**src/rtl/key_entry_buffer_if.sv**
```systemverilog
// ---------------------------------------------------------------------------
// key_entry_buffer_if
// Purpose : valid/ready event stream carrying one 4-bit key code per beat.
// Signals : evt_code  [3:0] key code at the queue head (0 while empty)
//           evt_valid       queue holds at least one event
//           evt_ready       consumer accepts the head when valid && ready
// Modports: master = event producer (key_entry_buffer)
//           slave  = downstream controller
// ---------------------------------------------------------------------------
interface key_entry_buffer_if;
    logic [3:0] evt_code;
    logic       evt_valid;
    logic       evt_ready;

    modport master (output evt_code, output evt_valid, input evt_ready);
    modport slave  (input evt_code, input evt_valid, output evt_ready);
endinterface

```
**src/rtl/key_entry_buffer.sv**
```systemverilog
// ---------------------------------------------------------------------------
// key_entry_buffer
// Purpose : turns clean presses on a debounced 16-key one-hot vector into
//           4-bit key events, maintains a 4-digit entry register for the
//           display driver and queues every event in a small FIFO.
// Ports   : i_clk        system clock, rising edge
//           i_rst        synchronous active-high reset
//           i_key_deb    [15:0] debounced key levels (bit i = key i held)
//           o_disp_data  [15:0] entry register, [3:0] is the newest digit
//           o_digit_cnt  [2:0]  number of valid digits (0..4)
//           o_ovf        one-cycle pulse on a digit entered with 4 digits held
//           o_evt_drop   sticky, an event was lost to a full FIFO
//           evt          key_entry_buffer_if.master event stream
// Config  : KEY_REPEAT_EN (macro) enables auto-repeat every REPEAT_DLY cycles
//           while a single key stays held.
// ---------------------------------------------------------------------------
module key_entry_buffer #(
    parameter int unsigned FIFO_DEPTH = 4,
    parameter int unsigned REPEAT_DLY = 25_000_000
) (
    input  logic                       i_clk,
    input  logic                       i_rst,
    input  logic [15:0]                i_key_deb,
    output logic [15:0]                o_disp_data,
    output logic [2:0]                 o_digit_cnt,
    output logic                       o_ovf,
    output logic                       o_evt_drop,
    key_entry_buffer_if.master         evt
);

    if (FIFO_DEPTH < 2 || FIFO_DEPTH > 16 || (FIFO_DEPTH & (FIFO_DEPTH - 1)) != 0
        || REPEAT_DLY < 2) begin : g_bad_cfg
        $error("key_entry_buffer: illegal FIFO_DEPTH or REPEAT_DLY");
    end

    localparam int unsigned AW = $clog2(FIFO_DEPTH);

    typedef enum logic [1:0] {ST_IDLE, ST_HELD, ST_LOCK} state_t;

    state_t        r_state;
    logic [15:0]   r_key_q;
    logic [3:0]    r_code;
    logic [15:0]   r_disp;
    logic [2:0]    r_cnt;
    logic          r_ovf;
    logic          r_drop;

    logic [3:0]    r_mem [FIFO_DEPTH];
    logic [AW-1:0] r_wr;
    logic [AW-1:0] r_rd;
    logic [AW:0]   r_count;

    logic          w_onehot;
    logic [3:0]    w_idx;
    logic          w_held_match;
    logic          w_press;
    logic          w_evt;
    logic [3:0]    w_evt_code;
    logic          w_valid;
    logic          w_full;
    logic          w_pop;
    logic          w_push;

    always_comb begin
        w_idx = '0;
        for (int unsigned i = 0; i < 16; i++) begin
            if (r_key_q[i]) w_idx = 4'(i);
        end
    end

    assign w_onehot     = (r_key_q != '0) && ((r_key_q & (r_key_q - 16'd1)) == '0);
    assign w_held_match = (r_key_q == (16'd1 << r_code));
    assign w_press      = (r_state == ST_IDLE) && w_onehot;

`ifdef KEY_REPEAT_EN
    localparam int unsigned CW = $clog2(REPEAT_DLY);
    localparam logic [CW-1:0] RPT_LAST = CW'(REPEAT_DLY - 1);

    logic [CW-1:0] r_rpt_cnt;
    logic          w_repeat;

    // Counter runs only while the latched key stays the sole key held; the
    // REPEAT_DLY-th such cycle fires a repeat and restarts the count.
    assign w_repeat   = (r_state == ST_HELD) && w_held_match && (r_rpt_cnt == RPT_LAST);
    assign w_evt      = w_press || w_repeat;
    assign w_evt_code = w_press ? w_idx : r_code;
`else
    assign w_evt      = w_press;
    assign w_evt_code = w_idx;
`endif

    // Key capture and press-tracking state machine
    always_ff @(posedge i_clk) begin
        if (i_rst) begin
            r_key_q   <= '0;
            r_state   <= ST_LOCK;   // a key held across reset must be released first
            r_code    <= '0;
`ifdef KEY_REPEAT_EN
            r_rpt_cnt <= '0;
`endif
        end else begin
            r_key_q <= i_key_deb;
            case (r_state)
                ST_IDLE: begin
                    if (w_onehot) begin
                        r_state <= ST_HELD;
                        r_code  <= w_idx;
                    end else if (r_key_q != '0) begin
                        r_state <= ST_LOCK;
                    end
                end
                ST_HELD: begin
                    if (r_key_q == '0)      r_state <= ST_IDLE;
                    else if (!w_held_match) r_state <= ST_LOCK;
                end
                default: begin
                    if (r_key_q == '0) r_state <= ST_IDLE;
                end
            endcase
`ifdef KEY_REPEAT_EN
            if (r_state == ST_HELD && w_held_match)
                r_rpt_cnt <= (r_rpt_cnt == RPT_LAST) ? '0 : r_rpt_cnt + CW'(1);
            else
                r_rpt_cnt <= '0;
`endif
        end
    end

    // Entry register
    always_ff @(posedge i_clk) begin
        if (i_rst) begin
            r_disp <= '0;
            r_cnt  <= '0;
            r_ovf  <= 1'b0;
        end else begin
            r_ovf <= 1'b0;
            if (w_evt) begin
                if (w_evt_code == 4'hF) begin
                    r_disp <= '0;
                    r_cnt  <= '0;
                end else if (w_evt_code == 4'hE) begin
                    r_disp <= {4'h0, r_disp[15:4]};
                    if (r_cnt != 3'd0) r_cnt <= r_cnt - 3'd1;
                end else begin
                    r_disp <= {r_disp[11:0], w_evt_code};
                    if (r_cnt != 3'd4) r_cnt <= r_cnt + 3'd1;
                    else               r_ovf <= 1'b1;
                end
            end
        end
    end

    // Event FIFO: a pop on the same edge frees the slot a full-queue push needs
    assign w_valid = (r_count != '0);
    assign w_full  = (r_count == (AW+1)'(FIFO_DEPTH));
    assign w_pop   = w_valid && evt.evt_ready;
    assign w_push  = w_evt && (!w_full || w_pop);

    always_ff @(posedge i_clk) begin
        if (w_push) r_mem[r_wr] <= w_evt_code;
    end

    always_ff @(posedge i_clk) begin
        if (i_rst) begin
            r_wr    <= '0;
            r_rd    <= '0;
            r_count <= '0;
            r_drop  <= 1'b0;
        end else begin
            if (w_push) r_wr <= r_wr + AW'(1);
            if (w_pop)  r_rd <= r_rd + AW'(1);
            case ({w_push, w_pop})
                2'b10:   r_count <= r_count + (AW+1)'(1);
                2'b01:   r_count <= r_count - (AW+1)'(1);
                default: r_count <= r_count;
            endcase
            if (w_evt && !w_push) r_drop <= 1'b1;
        end
    end

    assign evt.evt_valid = w_valid;
    assign evt.evt_code  = w_valid ? r_mem[r_rd] : 4'h0;
    assign o_disp_data   = r_disp;
    assign o_digit_cnt   = r_cnt;
    assign o_ovf         = r_ovf;
    assign o_evt_drop    = r_drop;

endmodule
```
**src/flat_wrapper.sv**
```systemverilog
// flat-port wrapper written by rule: the top's interface ports become plain ports
module key_entry_buffer_flat 
#(
    parameter int unsigned FIFO_DEPTH = 4,
    parameter int unsigned REPEAT_DLY = 25_000_000
)
  (i_clk, i_rst, i_key_deb, o_disp_data, o_digit_cnt, o_ovf, o_evt_drop, evt_evt_code, evt_evt_valid, evt_evt_ready);
  key_entry_buffer_if evt_i ();
  input  logic i_clk;
  input  logic i_rst;
  input  logic [15:0] i_key_deb;
  output logic [15:0] o_disp_data;
  output logic [2:0] o_digit_cnt;
  output logic o_ovf;
  output logic o_evt_drop;
  output wire logic [$bits(evt_i.evt_code)-1:0] evt_evt_code;
  output wire logic [$bits(evt_i.evt_valid)-1:0] evt_evt_valid;
  input wire logic [$bits(evt_i.evt_ready)-1:0] evt_evt_ready;
  assign evt_evt_code = evt_i.evt_code;
  assign evt_evt_valid = evt_i.evt_valid;
  assign evt_i.evt_ready = evt_evt_ready;
  key_entry_buffer #(.FIFO_DEPTH(FIFO_DEPTH), .REPEAT_DLY(REPEAT_DLY)) u_core (.i_clk(i_clk), .i_rst(i_rst), .i_key_deb(i_key_deb), .o_disp_data(o_disp_data), .o_digit_cnt(o_digit_cnt), .o_ovf(o_ovf), .o_evt_drop(o_evt_drop), .evt(evt_i));
endmodule
```
**config.mk**
```make
export PLATFORM = ihp-sg13g2
export DESIGN_NAME = key_entry_buffer_flat
export DESIGN_NICKNAME = d
export VERILOG_FILES = /design/src/rtl/key_entry_buffer_if.sv /design/src/rtl/key_entry_buffer.sv /design/src/flat_wrapper.sv
export SDC_FILE = /design/constraint.sdc
export NUM_CORES = 1
export LEC_CHECK = 0
export ABC_AREA = 1
export BUFFER_PORTS_ARGS = -buffer_cell sg13g2_buf_2
export CAP_MARGIN = 10
export CELL_PAD_IN_SITES_DETAIL_PLACEMENT = 0
export CELL_PAD_IN_SITES_GLOBAL_PLACEMENT = 1
export CORE_MARGIN = 25
export CORE_UTILIZATION = 42
export CTS_CLUSTER_DIAMETER = 50
export DETAILED_ROUTE_END_ITERATION = 8
export GPL_ROUTABILITY_DRIVEN = 0
export PLACE_DENSITY_LB_ADDON = 0.1
export SYNTH_ARGS = -nofsm -noshare
export SYNTH_HDL_FRONTEND = slang
export SYNTH_SLANG_ARGS = --single-unit
```
**constraint.sdc**
```tcl
create_clock -name i_clk -period 1.6 [get_ports i_clk]
set_input_delay 0.16 -clock i_clk [delete_from_list [all_inputs] [get_ports i_clk]]
set_output_delay 0.16 -clock i_clk [all_outputs]
set_load 0.01 [all_outputs]
```
== Word-level counts from Yosys, hierarchy flattened ==
Memories as Yosys holds them, arrays and structs flattened. A register that Yosys moved wholly into a read port is not among the register bits.
Index checks and enable logic that the tools add are counted.
Operators by class
  add/subtract/negate cells: 7
  equal/unequal tests: 11
  shift operators: 1
  muxes and demuxes: 34
  bitwise operators: 2
  reduce and logical (&&, ||, !) cells: 21
Operators with widths (count)
  4-bit two-way mux: 9
  16-bit logical NOT: 2
  16-bit two-way mux: 2
  3-bit two-way mux: 8
  2-bit two-way mux: 9
  16-bit bitwise AND: 1
  16-bit equality test: 1
  16-bit nonzero test: 1
  1-bit by 4-bit left shift with 16-bit output (first input constant): 1
  16-bit by 1-bit subtractor with 16-bit output (second input constant): 1
  3-bit nonzero test: 4
  4-bit equality test (second input constant): 2
  3-bit by 1-bit adder with 3-bit output (second input constant): 2
  3-bit inequality test (second input constant): 2
  3-bit case mux with 2 select lines: 1
  3-bit AND reduction: 2
  3-bit by 1-bit subtractor with 3-bit output (second input constant): 2
  1-bit logical AND: 5
  2-bit by 1-bit adder with 2-bit output (second input constant): 2
  2-bit by 1-bit equality test with 1-bit output (second input constant): 2
  1-bit two-way mux: 4
  2-bit case mux with 2 select lines: 1
  4-bit OR reduction: 1
  3-bit equality test (second input constant): 1
  9 further kinds: 10
Storage, ports and cells
  register bits after elaboration: 50
  bits in writable memories: 16
  bits of input ports: 19
  output and inout port bits: 26
  logic and storage cells: 87
  memories kept: 1
Memories
  u_core.r_mem: depth 4, width 4, rd ports 1, clocked after Yosys merged registers in 1, wr ports 1, RTL line key_entry_buffer.sv:48  | logic [3:0] r_mem [FIFO_DEPTH];

== Logic depth before layout (Yosys ltp) ==
Gate-level depths: netlist of run 1.
  depth in word-level cells: 18
  depth in mapped cells: 17
  gate-level depth less buffers: 17

== Worst setup path after synthesis of run 1 ==
No wires, ideal clock.
  path type: flip-flop to flip-flop
  start: reg u_core.r_key_q[2]
  end: mem u_core.r_mem[3][0]
  setup time: 0.130 ns
  arrival: 1.313 ns
  data required time: 1.470 ns
  setup slack: 0.157 ns
  stages on the path, launching flop included: 15
  buffers on the path: 3
  clock period less this slack: 1.443 ns
  cells stage by stage: dfrbpq_1 > nor2_2 > nand3_1 > buf_2 > nor2_2 > nand2_1 > nand2_2 > nand2_1 > nor2_1 > nand3_1 > buf_8 > nor2_2 > nand3_1 > buf_4 > o21ai_1
Between the ends
  longest elaborated chain between the ends: 14
  elaborated cells between the ends (all ways): 23
  classes of those cells: add/sub: 1; mux: 16; bitwise: 1; reduce/logical: 5
Ends and longest elaborated chain
  from (decl): RTL line key_entry_buffer.sv:41  | logic [15:0] r_key_q;
  from (signal assigned): RTL line key_entry_buffer.sv:102  | r_key_q <= i_key_deb;
  2-bit two-way mux (2 in series): RTL line key_entry_buffer.sv:67  | if (r_key_q[i]) w_idx = 4'(i);
  3-bit two-way mux (4 in series): RTL line key_entry_buffer.sv:67
  4-bit two-way mux (8 in series): RTL line key_entry_buffer.sv:67
  to (decl): RTL line key_entry_buffer.sv:48
Several ways; a longest one is shown, not always the timed one.

== Final worst setup path of run 1 ==
  start: reg u_core.r_key_q[3]
  end: mem u_core.r_mem[2][0]
Between the ends
  longest elaborated chain between the ends: 13
  elaborated cells between the ends (all ways): 22
  classes of those cells: add/sub: 1; mux: 15; bitwise: 1; reduce/logical: 5
Ends and longest elaborated chain
  branches (longest 13 deep; another with 16-bit by 1-bit subtractor with 16-bit output)
Several ways; the timed one is not identified.

==> results of run 1 <==
layer usage:
layer	wire [µm]	track usage (%)	up-vias	share of wire (%)
Metal1	-	-	1948	-
Metal2	7460	14.9	1552	52
Metal3	6700	10.8	55	46
Metal4	269	0	0	1.9
Metal5	0	0	-	0
cell usage after synthesis (2+ instances only):
| cell type | number |
|---|---|
| a22oi_1 | 10 |
| buf_2 | 3 |
| nor2_2 | 7 |
| a21oi_1 | 45 |
| inv_1 | 55 |
| nand3_1 | 16 |
| buf_4 | 3 |
| nand2_2 | 8 |
| nand3b_1 | 5 |
| buf_8 | 2 |
| nor3_1 | 6 |
| nor2b_1 | 27 |
| nand2_1 | 77 |
| dfrbpq_1 | 68 |
| nand2b_1 | 10 |
| nor4_1 | 3 |
| buf_1 | 12 |
| xnor2_1 | 19 |
| o21ai_1 | 50 |
| nor2_1 | 23 |
| nor4_2 | 2 |
| nand4_1 | 18 |
state kept, by name (all words and copies together) (netlist names), named ones only:
signal              flops
u_core.r_state          2
u_core.r_mem           16
u_core.r_code           4
u_core.o_disp_data     16
u_core.o_ovf            1
u_core.r_rd             2
u_core.r_wr             2
u_core.o_evt_drop       1
u_core.r_key_q         16
u_core.o_digit_cnt      3
u_core.r_count          3
cell type report:
| cell class | instances | area, µm² | share of cell area, % |
|---|---|---|---|
| clock buffers | 17 | 392 | 4.35 |
| clock inverters | 12 | 65.3 | 0.725 |
| inverters | 56 | 316 | 3.50 |
| multi-input cells | 332 | 3160 | 35.1 |
| flip-flops and latches | 68 | 3330 | 37.0 |
| tie cells | 68 | 494 | 5.48 |
| repair buffers | 125 | 1250 | 13.9 |
worst paths after layout:
check                               startpoint                            to  slack (ns)  cells after the start
setup / recovery  u_core.r_key_q[3]$_SDFF_PP0_  u_core.r_mem[2][0]$_DFFE_PP_       -0.01                     12
hold / removal                   evt_evt_ready                          flop        0.19                      5
setup reg to reg  u_core.r_key_q[3]$_SDFF_PP0_  u_core.r_mem[2][0]$_DFFE_PP_       -0.01                     12
hold reg to reg   u_core.r_mem[0][2]$_DFFE_PP_  u_core.r_mem[0][2]$_DFFE_PP_        0.29                      2
kinds of logic (layout without fill, tap and decap cells):
family          after synthesis  in the layout  share of synthesized area (%)
simple gates                207            207                           26.3
compound gates              105            105                           14.0
buf+inv                      76            210                           7.38
flops                        68             68                           48.0
xor+xnor                     20             20                           4.19
other cells                   1             68                          0.105
worst max-delay path, stage by stage (launching register included):
cell	delay [ns]
dfrbpq_2	0.19
nor2_2	0.07
nand3_1	0.14
nor2_2	0.17
buf_1	0.11
a22oi_1	0.11
nor3_2	0.10
nand2_1	0.08
inv_2	0.04
nand2_2	0.06
nor2_2	0.12
nand2_2	0.17
o21ai_1	0.12
metrics by stage:
| step | instances | area (µm²) | total power, mW | util [%] |
|---|---|---|---|---|
| after detailed placement | 621 | 8030 | 2.57 | 50.4 |
| final | 678 | 9010 | 3.86 | 56.6 |
| after floorplan | 544 | 7420 | 2.50 | - |
| after global routing | 678 | 9010 | 4.01 | 56.6 |
| after CTS | 669 | 8790 | 3.88 | 55.2 |
| after global placement | 621 | 8030 | 2.57 | 50.4 |
power groups by stage:
stage | registers (mW) | clock network (mW) | logic, mW
2_1_floorplan | 2.35 | 0 | 0.147
3_3_place_gp | 2.35 | 0 | 0.217
3_5_place_dp | 2.35 | 0 | 0.217
4_1_cts | 2.33 | 1.31 | 0.244
5_1_grt | 2.33 | 1.39 | 0.292
6_report | 2.33 | 1.28 | 0.259
layout by cell type, fill, tap and decap left out:
master and instances:
a21oi_1 44, a21oi_2 1, a22oi_1 10, and2_1 1, and3_1 1, buf_1 49, buf_2 51, buf_4 5
buf_8 20, dfrbpq_1 67, dfrbpq_2 1, dlygate4sd3_1 17, inv_1 64, inv_2 3, inv_4 1, nand2_1 68
nand2_2 17, nand2b_1 10, nand2b_2 1, nand3_1 16, nand3b_1 5, nand4_1 18, nor2_1 20, nor2_2 10
nor2b_1 27, nor2b_2 1, nor3_1 4, nor3_2 3, nor4_1 2, nor4_2 3, o21ai_1 50, tiehi 68
xnor2_1 19, xor2_1 1
repair_timing:
action / 4_1_cts / 5_1_grt
pin swaps: 1 / 11
setup buffers: 2 / 10
hold buffers: 17 / 0
setup endpoints to repair: 16 / 46
resized for setup: 0 / 34
hold endpoints to repair: 17 / 0
==> metrics.md, run 1 <==
| Metric | Value |
|---|---|
| Number of fill cells in the layout | `930` |
| Setup crit end kind | `flop` |
| CTS tree | `done` |
| Sw frac | `17.1%` |
| Critical path fanouts, max | `8` |
| Initial antenna violation count | `0` |
| PwrDens | `429 mW/mm²` |
| Syn_area_per_cell | `14.5 µm²` |
| Via count | `3,555` |
| Initial DRC count | `between 150 and 200` |
| Total CTS buffers | `17` |
| HPWL Detailed | `around 11,000 µm` |
| Die area | `around 0.032 mm²` |
| Pins over their slew limit | `0` |
| TAP cells | `0` |
| Max-fanout violation count | `1` |
| Largest net degree at the start of global routing | `17` |
| Arr. time, crit path | `1.81 ns` |
| # nets final | `687` |
| Synth Warn # | `1` |
| Area growth, synth to finish | `29.9%` |
| Vias in the first global route | `3,676` |
| # DRC | `0` |
| H-tree Lvls | `4` |
| Final Hold Viols | `0` |
| Fin crit period | `approximately 1.6 ns` |
| Synth cell types | `30` |
| Mapped cell area | `0.00694 mm²` |
| Ant. Diodes | `0` |
| Post-placement setup slack | `-0.0366 ns` |
| Switch Pwr | `0.661 mW` |
| Mapped Cells | `477` |
| Pint | `3.20 mW` |
| WL final | `14,400 µm` |
| Post-synthesis register bit count | `68` |
| Max_slew headroom | `between 80% and 90%` |
| Via-to-Cell Ratio | `roughly 5.2` |
| Starting Density | `a little over two fifths` |
| Max IR drop VDD | `5.76 mV` |
| Io pins | `45` |
| Post-synth top flop | `dfrbpq_1` |
| FP Rows | `33` |
| Top cell type's share of synthesized area | `48.0%` |
| Peak Freq | `620 MHz` |
| Pleak | `469 nW` |
| First-pass iteration count of the detailed router | `4` |
| Gr ovfl total | `0` |
| First-pass GRT wire length | `22,700 µm` |
| WP data required | `1.80 ns` |
| Wire per inst | `21.3 µm` |
| Core footprint | `0.0159 mm²` |
| Clock transition at path regs | `0.03 ns` |
| Clock Latency Late Sink | `0.33 ns` |
| Max Cap Viol | `0` |
| Setup ws final | `-0.0128 ns` |
| Final Skew | `roughly 0.0063 ns` |
| Sequential share of power | `60.3%` |
| Root Buffer | `buf_4` |
| Outcome | `complete, but fails checks` |
| Share of layout cells above drive strength 1 | `17.3%` |
| Clk buf depth | `2` |
| Sink Count | `68` |
| Critical Path Start Type | `flop` |
| GRT Overall Usage | `under 10%` |
| Worst Max-Slew Pin Slew | `0.314 ns` |
| Die width | `between 150 and 200 µm` |
| Failing checks | `max-fanout violations, negative setup slack` |
| IO Port Bufs | `44` |
| RSZ-0062 raised after global routing | `true` |
| Die height | `~180 µm` |
| Worst min path class | `input pin to flop` |
| Final ANT Viol Nets | `0` |
| Sequential share of the synthesized area | `48.0%` |
| Setup_tns | `-0.0213 ns` |
| Comb pwr share | `6.7%` |
| Critical Setup Path Class | `flop to flop` |
| Synth area leader | `dfrbpq_1` |
| Final period utilization | `101%` |
| Clk network pwr share | `33.0%` |
| Top post-synthesis cells by area | `dfrbpq_1 (48%), nand2_1 (8.1%), o21ai_1 (6.5%), a21oi_1 (5.9%), inv_1 (4.3%)` |
| Hold Slack | `0.190 ns` |
| Setup violators final | `5` |
No activity file was read; power rests on OpenSTA's default activity.
==> run 2: changes to the inputs <==
--- a/config.mk
+++ b/config.mk
@@ -10,11 +10,12 @@
 export CAP_MARGIN = 10
 export CELL_PAD_IN_SITES_DETAIL_PLACEMENT = 0
 export CELL_PAD_IN_SITES_GLOBAL_PLACEMENT = 1
-export CORE_MARGIN = 25
+export CORE_MARGIN = 17
 export CORE_UTILIZATION = 42
 export CTS_CLUSTER_DIAMETER = 50
 export DETAILED_ROUTE_END_ITERATION = 8
 export GPL_ROUTABILITY_DRIVEN = 0
+export MAX_ROUTING_LAYER = Metal4
 export PLACE_DENSITY_LB_ADDON = 0.1
 export SYNTH_ARGS = -nofsm -noshare
 export SYNTH_HDL_FRONTEND = slang
==> run 2 against run 1 <==
  * The run ends with max-fanout violations unresolved
  * Clock power about the same
  * First-iteration DRC count down 2.5%
  * Maximum frequency up 2.5%
  * Hold slack worse by 0.17 ns
  * Utilization down 1.2 points
  * Setup slack better by 0.040 ns
  * Sequential cell count unchanged
  * Die area down 17%
==> metrics.md, run 2 (synthesis gave the netlist of run 1 again) <==
| Metric | Value |
|---|---|
| Io pins | `between 40 and 50` |
| Worst Max-Slew Pin Slew | `between 0.2 and 0.3 ns` |
| Share of layout cells above drive strength 1 | `14.8%` |
| # DRC | `0` |
| Area growth, synth to finish | `27.6%` |
| Final Hold Viols | `0` |
| Largest net degree at the start of global routing | `17` |
| Via count | `3,476` |
| Clock transition at path regs | `~0.030 ns` |
| WP data required | `between 1.5 and 2 ns` |
| Die height | `163 µm` |
| Total CTS buffers | `17` |
| Die width | `163 µm` |
| Setup crit end kind | `flop` |
| Fin crit period | `approximately 1.6 ns` |
| Cell-by-cell trace of the critical path | `inv_1 > nand3_1 > buf_2 > o21ai_1 > o21ai_1 > nor3_1 > nand2_1 > inv_2 > nand2_2 > nor2_2 > nand2_2 > o21ai_1` |
| CP max stage delay | `between 0.15 and 0.2 ns` |
| Arr. time, crit path | `1.77 ns` |
| HPWL Detailed | `around 10,000 µm` |
| Clk buf depth | `2` |
| Core footprint | `0.0160 mm²` |
| Die area | `0.0264 mm²` |
| R2R setup slack | `0.03 ns` |
| Setup_tns | `0 ns` |
| Root Buffer | `buf_4` |
| Setup violators final | `0` |
| PwrDens | `between 400 and 500 mW/mm²` |
| Sink Count | `68` |
| Via-to-Cell Ratio | `5.18` |
| CTS tree | `done` |
| Critical Setup Path Class | `flop to flop` |
| Final ANT Viol Nets | `0` |
| H-tree Lvls | `4` |
| Max-fanout violation count | `1` |
| Clock Latency Late Sink | `0.34 ns` |
| Final instance area | `slightly below 0.009 mm²` |
| Metal3 WL | `roughly 5800 µm` |
| RSZ-0062 raised after global routing | `true` |
| Commonest non-fill, non-tap cells in the layout | `nand2_1 (76), tiehi (68), inv_1 (66), dfrbpq_1 (66), o21ai_1 (50)` |
| Final period utilization | `98.3%` |
| Slowest cell on the critical path | `dfrbpq_2` |
| Final core utilization | `between 50% and 60%` |
| Gr ovfl total | `0` |
| WL final | `13,600 µm` |
| First-pass iteration count of the detailed router | `4` |
| Failing checks | `max-fanout violations` |
| TAP cells | `0` |
| Metal4 routed WL | `roughly 150 µm` |
| Initial DRC count | `192` |
| # nets final | `680` |
| IO Port Bufs | `44` |
| Critical path fanouts, max | `8` |
| Critical Path Start Type | `flop` |
| Outcome | `complete, but fails checks` |
| Most common cell on crit path | `o21ai_1` |
| DRT Metal2 WL | `7710 µm` |
| Peak Freq | `636 MHz` |
| GRT Overall Usage | `10.2%` |
| Pins over their slew limit | `0` |
| FP Rows | `33` |
| Wire per inst | `20.3 µm` |
| Max_slew headroom | `89.7%` |
| Vias in the first global route | `3,509` |
| First-pass GRT wire length | `between 20,000 and 25,000 µm` |
| Max IR drop VDD | `10.0 mV` |
| Final Skew | `0.0102 ns` |
| Ant. Diodes | `0` |
| Most common cell after layout, fill and taps aside | `nand2_1` |
| Initial antenna violation count | `0` |
| Starting Density | `43.4%` |
| DP Area | `0.00800 mm²` |
| Pleak | `486 nW` |
| Worst min path class | `input pin to flop` |
| Max Cap Viol | `0` |
[run 2: changes by cell type in the layout (fill, tap and decap cells not counted), moves of 2 or more]
cell,before,now
buf_2,51,47
buf_8,20,17
inv_1,64,66
nand2_1,68,76
nand2_2,17,9
[run 2: repair_timing]
action,in CTS,in global routing
pin swaps,9,13
endpoints found under the setup margin,21,45
hold buffers,16,0
cloned,0,0
setup buffers,4,4
endpoints found under the hold margin,16,0
resized for setup,4,12
[run 2: power breakdown]
part / switching (mW) / total, mW / internal (mW)
Clock: 0.509 / 1.29 / 0.776
Combinational: 0.144 / 0.249 / 0.105
Sequential: 0.00927 / 2.33 / 2.32
[run 2: final timing paths]
path / cells past startpoint / startpoint / endpoint
max: 12 / u_core.r_key_q[0]$_SDFF_PP0_ / u_core.r_mem[1][2]$_DFFE_PP_
min: 2 / i_rst / u_core.o_disp_data[2]$_SDFFE_PP0P_
max reg2reg: 12 / u_core.r_key_q[0]$_SDFF_PP0_ / u_core.r_mem[1][2]$_DFFE_PP_
min reg2reg: 2 / u_core.r_mem[3][1]$_DFFE_PP_ / u_core.r_mem[3][1]$_DFFE_PP_
[run 2: routing by layer]
layer	track usage [%]	part of all wire (%)
Metal2	19.1	57
Metal5	-	0
Metal4	0	1.1
Metal3	11.3	42
[run 2: cell type report]
cell class | count | area (µm²)
fillers | 920 | 7140
flip-flops and latches | 68 | 3330
multi-input cells | 332 | 3120
repair buffers | 118 | 1140
tie cells | 68 | 494
clock buffers | 17 | 392
inverters | 56 | 308
clock inverters | 12 | 65.3
[run 2: metrics by stage]
| step | cells | hold slack, ns | worst slack (ns) | power (mW) |
|---|---|---|---|---|
| 2_1_floorplan | 544 | 0.250 | 0.157 | 2.50 |
| 3_3_place_gp | 618 | 0.276 | 0.0245 | 2.56 |
| 3_5_place_dp | 618 | 0.282 | -0.0468 | 2.57 |
| 4_1_cts | 667 | 0.0127 | 0.000731 | 3.89 |
| 5_1_grt | 671 | 0.00136 | -0.165 | 4.01 |
| 6_report | 671 | 0.0184 | 0.0268 | 3.86 |
[run 2: critical path: cells and delay by family, from the launching register on]
kind / cells / cell delay (ns)
flops: 1 / 0.19
buf+inv: 3 / 0.23
simple gates: 6 / 0.69
compound gates: 3 / 0.32
==> run 3: changes to the inputs <==
--- a/config.mk
+++ b/config.mk
@@ -16,7 +16,7 @@
 export DETAILED_ROUTE_END_ITERATION = 8
 export GPL_ROUTABILITY_DRIVEN = 0
 export MAX_ROUTING_LAYER = Metal4
-export PLACE_DENSITY_LB_ADDON = 0.1
+export PLACE_DENSITY = 0.82
 export SYNTH_ARGS = -nofsm -noshare
 export SYNTH_HDL_FRONTEND = slang
 export SYNTH_SLANG_ARGS = --single-unit
==> run 3 against run 2 <==
  * Critical path type unchanged
  * Routed wire length is 3.8% lower
  * Register-to-register slack got worse by 0.04 ns
  * Total power is 0.43% lower
  * The flow finishes with violations (max-fanout violations, negative setup slack)
  * Critical endpoint is now u_core.r_count[2]$_SDFFE_PP0P_
==> metrics.md, run 3 (synthesis gave the netlist of run 1 again) <==
| Metric | Value |
|---|---|
| Arr. time, crit path | `1.83 ns` |
| Hold Slack | `0.199 ns` |
| Share of layout cells above drive strength 1 | `about 18%` |
| Via-to-Cell Ratio | `5.18` |
| Total CTS buffers | `17` |
| Max IR drop VDD | `5.34 mV` |
| Final period utilization | `101%` |
| TAP cells | `0` |
| First-pass GRT wire length | `21,300 µm` |
| Largest net degree at the start of global routing | `17` |
| Pwr Total | `3.85 mW` |
| Area growth, synth to finish | `30.7%` |
| First-pass iteration count of the detailed router | `4` |
| Critical Path Start Type | `flop` |
| Sink Count | `a little under 70` |
| Setup crit end kind | `flop` |
| Peak Freq | `approximately 620 MHz` |
| Gr ovfl total | `0` |
| CTS tree | `done` |
| Initial DRC count | `195` |
| HPWL Detailed | `10,200 µm` |
| Via count | `3,523` |
| GRT Overall Usage | `9.59%` |
| Initial antenna violation count | `0` |
| Clk buf depth | `2` |
| Most common cell after layout, fill and taps aside | `nand2_1` |
| Final Hold Viols | `0` |
| Fin crit period | `1.62 ns` |
| Outcome | `complete, but fails checks` |
| WP data required | `1.82 ns` |
| Setup violators final | `3` |
| Die area | `0.0264 mm²` |
| RSZ-0062 raised after global routing | `true` |
| Critical Setup Path Class | `flop to flop` |
| Critical path fanouts, max | `7` |
| Core footprint | `0.0160 mm²` |
| Io pins | `45` |
| Pins over their slew limit | `0` |
| Max Cap Viol | `0` |
| FP Rows | `33` |
| PwrDens | `between 400 and 500 mW/mm²` |
| Root Buffer | `buf_4` |
| Worst min path class | `input pin to flop` |
| H-tree Lvls | `4` |
| Starting Density | `between 40 and 50%` |
| Ant. Diodes | `0` |
| Wire per inst | `19.3 µm` |
| Clock transition at path regs | `roughly 0.030 ns` |
| Clock Latency Late Sink | `around 0.33 ns` |
| Pleak | `approximately 480 nW` |
| Die width | `163 µm` |
| # nets final | `just under 700` |
| Setup ws final | `-0.0178 ns` |
| Max-fanout violation count | `1` |
| Die height | `163 µm` |
| WL final | `13,100 µm` |
| Final ANT Viol Nets | `0` |
| Vias in the first global route | `between 3,000 and 4,000` |
| Commonest non-fill, non-tap cells in the layout | `nand2_1 (69), tiehi (68), dfrbpq_1 (65)` |
| Final Skew | `between 0.006 and 0.007 ns` |
| # DRC | `0` |
| Max_slew headroom | `88.5%` |
| IO Port Bufs | `44` |
| Worst Max-Slew Pin Slew | `0.289 ns` |
| Failing checks | `max-fanout violations, negative setup slack` |
-- run 3: what timing repair did --
item	in CTS	in global routing
setup buffers	0	15
endpoints found under the setup margin	0	42
hold endpoints to repair	19	0
hold buffers	17	0
resized for setup	0	37
-- run 3: report_power, final --
part / switching (mW) / internal [mW] / total (mW)
combinational: 0.148 / 0.111 / 0.259
clock: 0.482 / 0.775 / 1.26
sequential: 0.0103 / 2.32 / 2.33
total: 0.640 / 3.20 / 3.85
-- run 3: through the flow --
step	util [%]	TNS, ns	std cells	instance area [µm²]	setup slack [ns]
2_1_floorplan	-	0	544	7420	0.157
3_3_place_gp	50.3	0	619	8040	0.0421
3_5_place_dp	50.3	0	619	8040	0.0339
4_1_cts	54.9	0	665	8770	0.0133
5_1_grt	56.7	-2.32	680	9060	-0.122
6_report	56.7	-0.0214	680	9060	-0.0178
-- run 3: routing by layer --
layer	up-vias	wire, µm	GRT usage [%]
Metal4	0	306	0
Metal3	57	5300	10.6
Metal1	1956	-	-
Metal5	-	0	-
Metal2	1510	7490	17.9
-- run 3: worst paths after layout --
kind                                startpoint                              to  slack (ns)  cells after the start
setup / recovery  u_core.r_key_q[3]$_SDFF_PP0_  u_core.r_count[2]$_SDFFE_PP0P_       -0.02                     17
hold / removal                   evt_evt_ready     u_core.r_rd[1]$_SDFFE_PP0P_        0.20                      5
setup reg to reg  u_core.r_key_q[3]$_SDFF_PP0_  u_core.r_count[2]$_SDFFE_PP0P_       -0.02                     17
hold reg to reg   u_core.r_mem[0][2]$_DFFE_PP_    u_core.r_mem[0][2]$_DFFE_PP_        0.29                      2
-- run 3: critical path, stage by stage, from the launching register on --
cell	delay, ns
dfrbpq_2	0.19
nor2_2	0.08
nand3_1	0.16
nor2_2	0.10
buf_8	0.10
nand2_2	0.05
nand2_2	0.04
nand2_1	0.05
nor2_1	0.07
nand3_1	0.14
buf_8	0.12
buf_8	0.07
nand2_2	0.05
nand2_2	0.05
nand2_1	0.05
nand3_1	0.08
nand2_1	0.05
nor2_2	0.03
-- run 3: cell type report --
cell class	instances	area [µm²]
inverters	56	319
multi-input cells	332	3160
repair buffers	127	1300
tie cells	68	494
fillers	922	6920
clock inverters	12	65.3
clock buffers	17	392
flip-flops and latches	68	3340
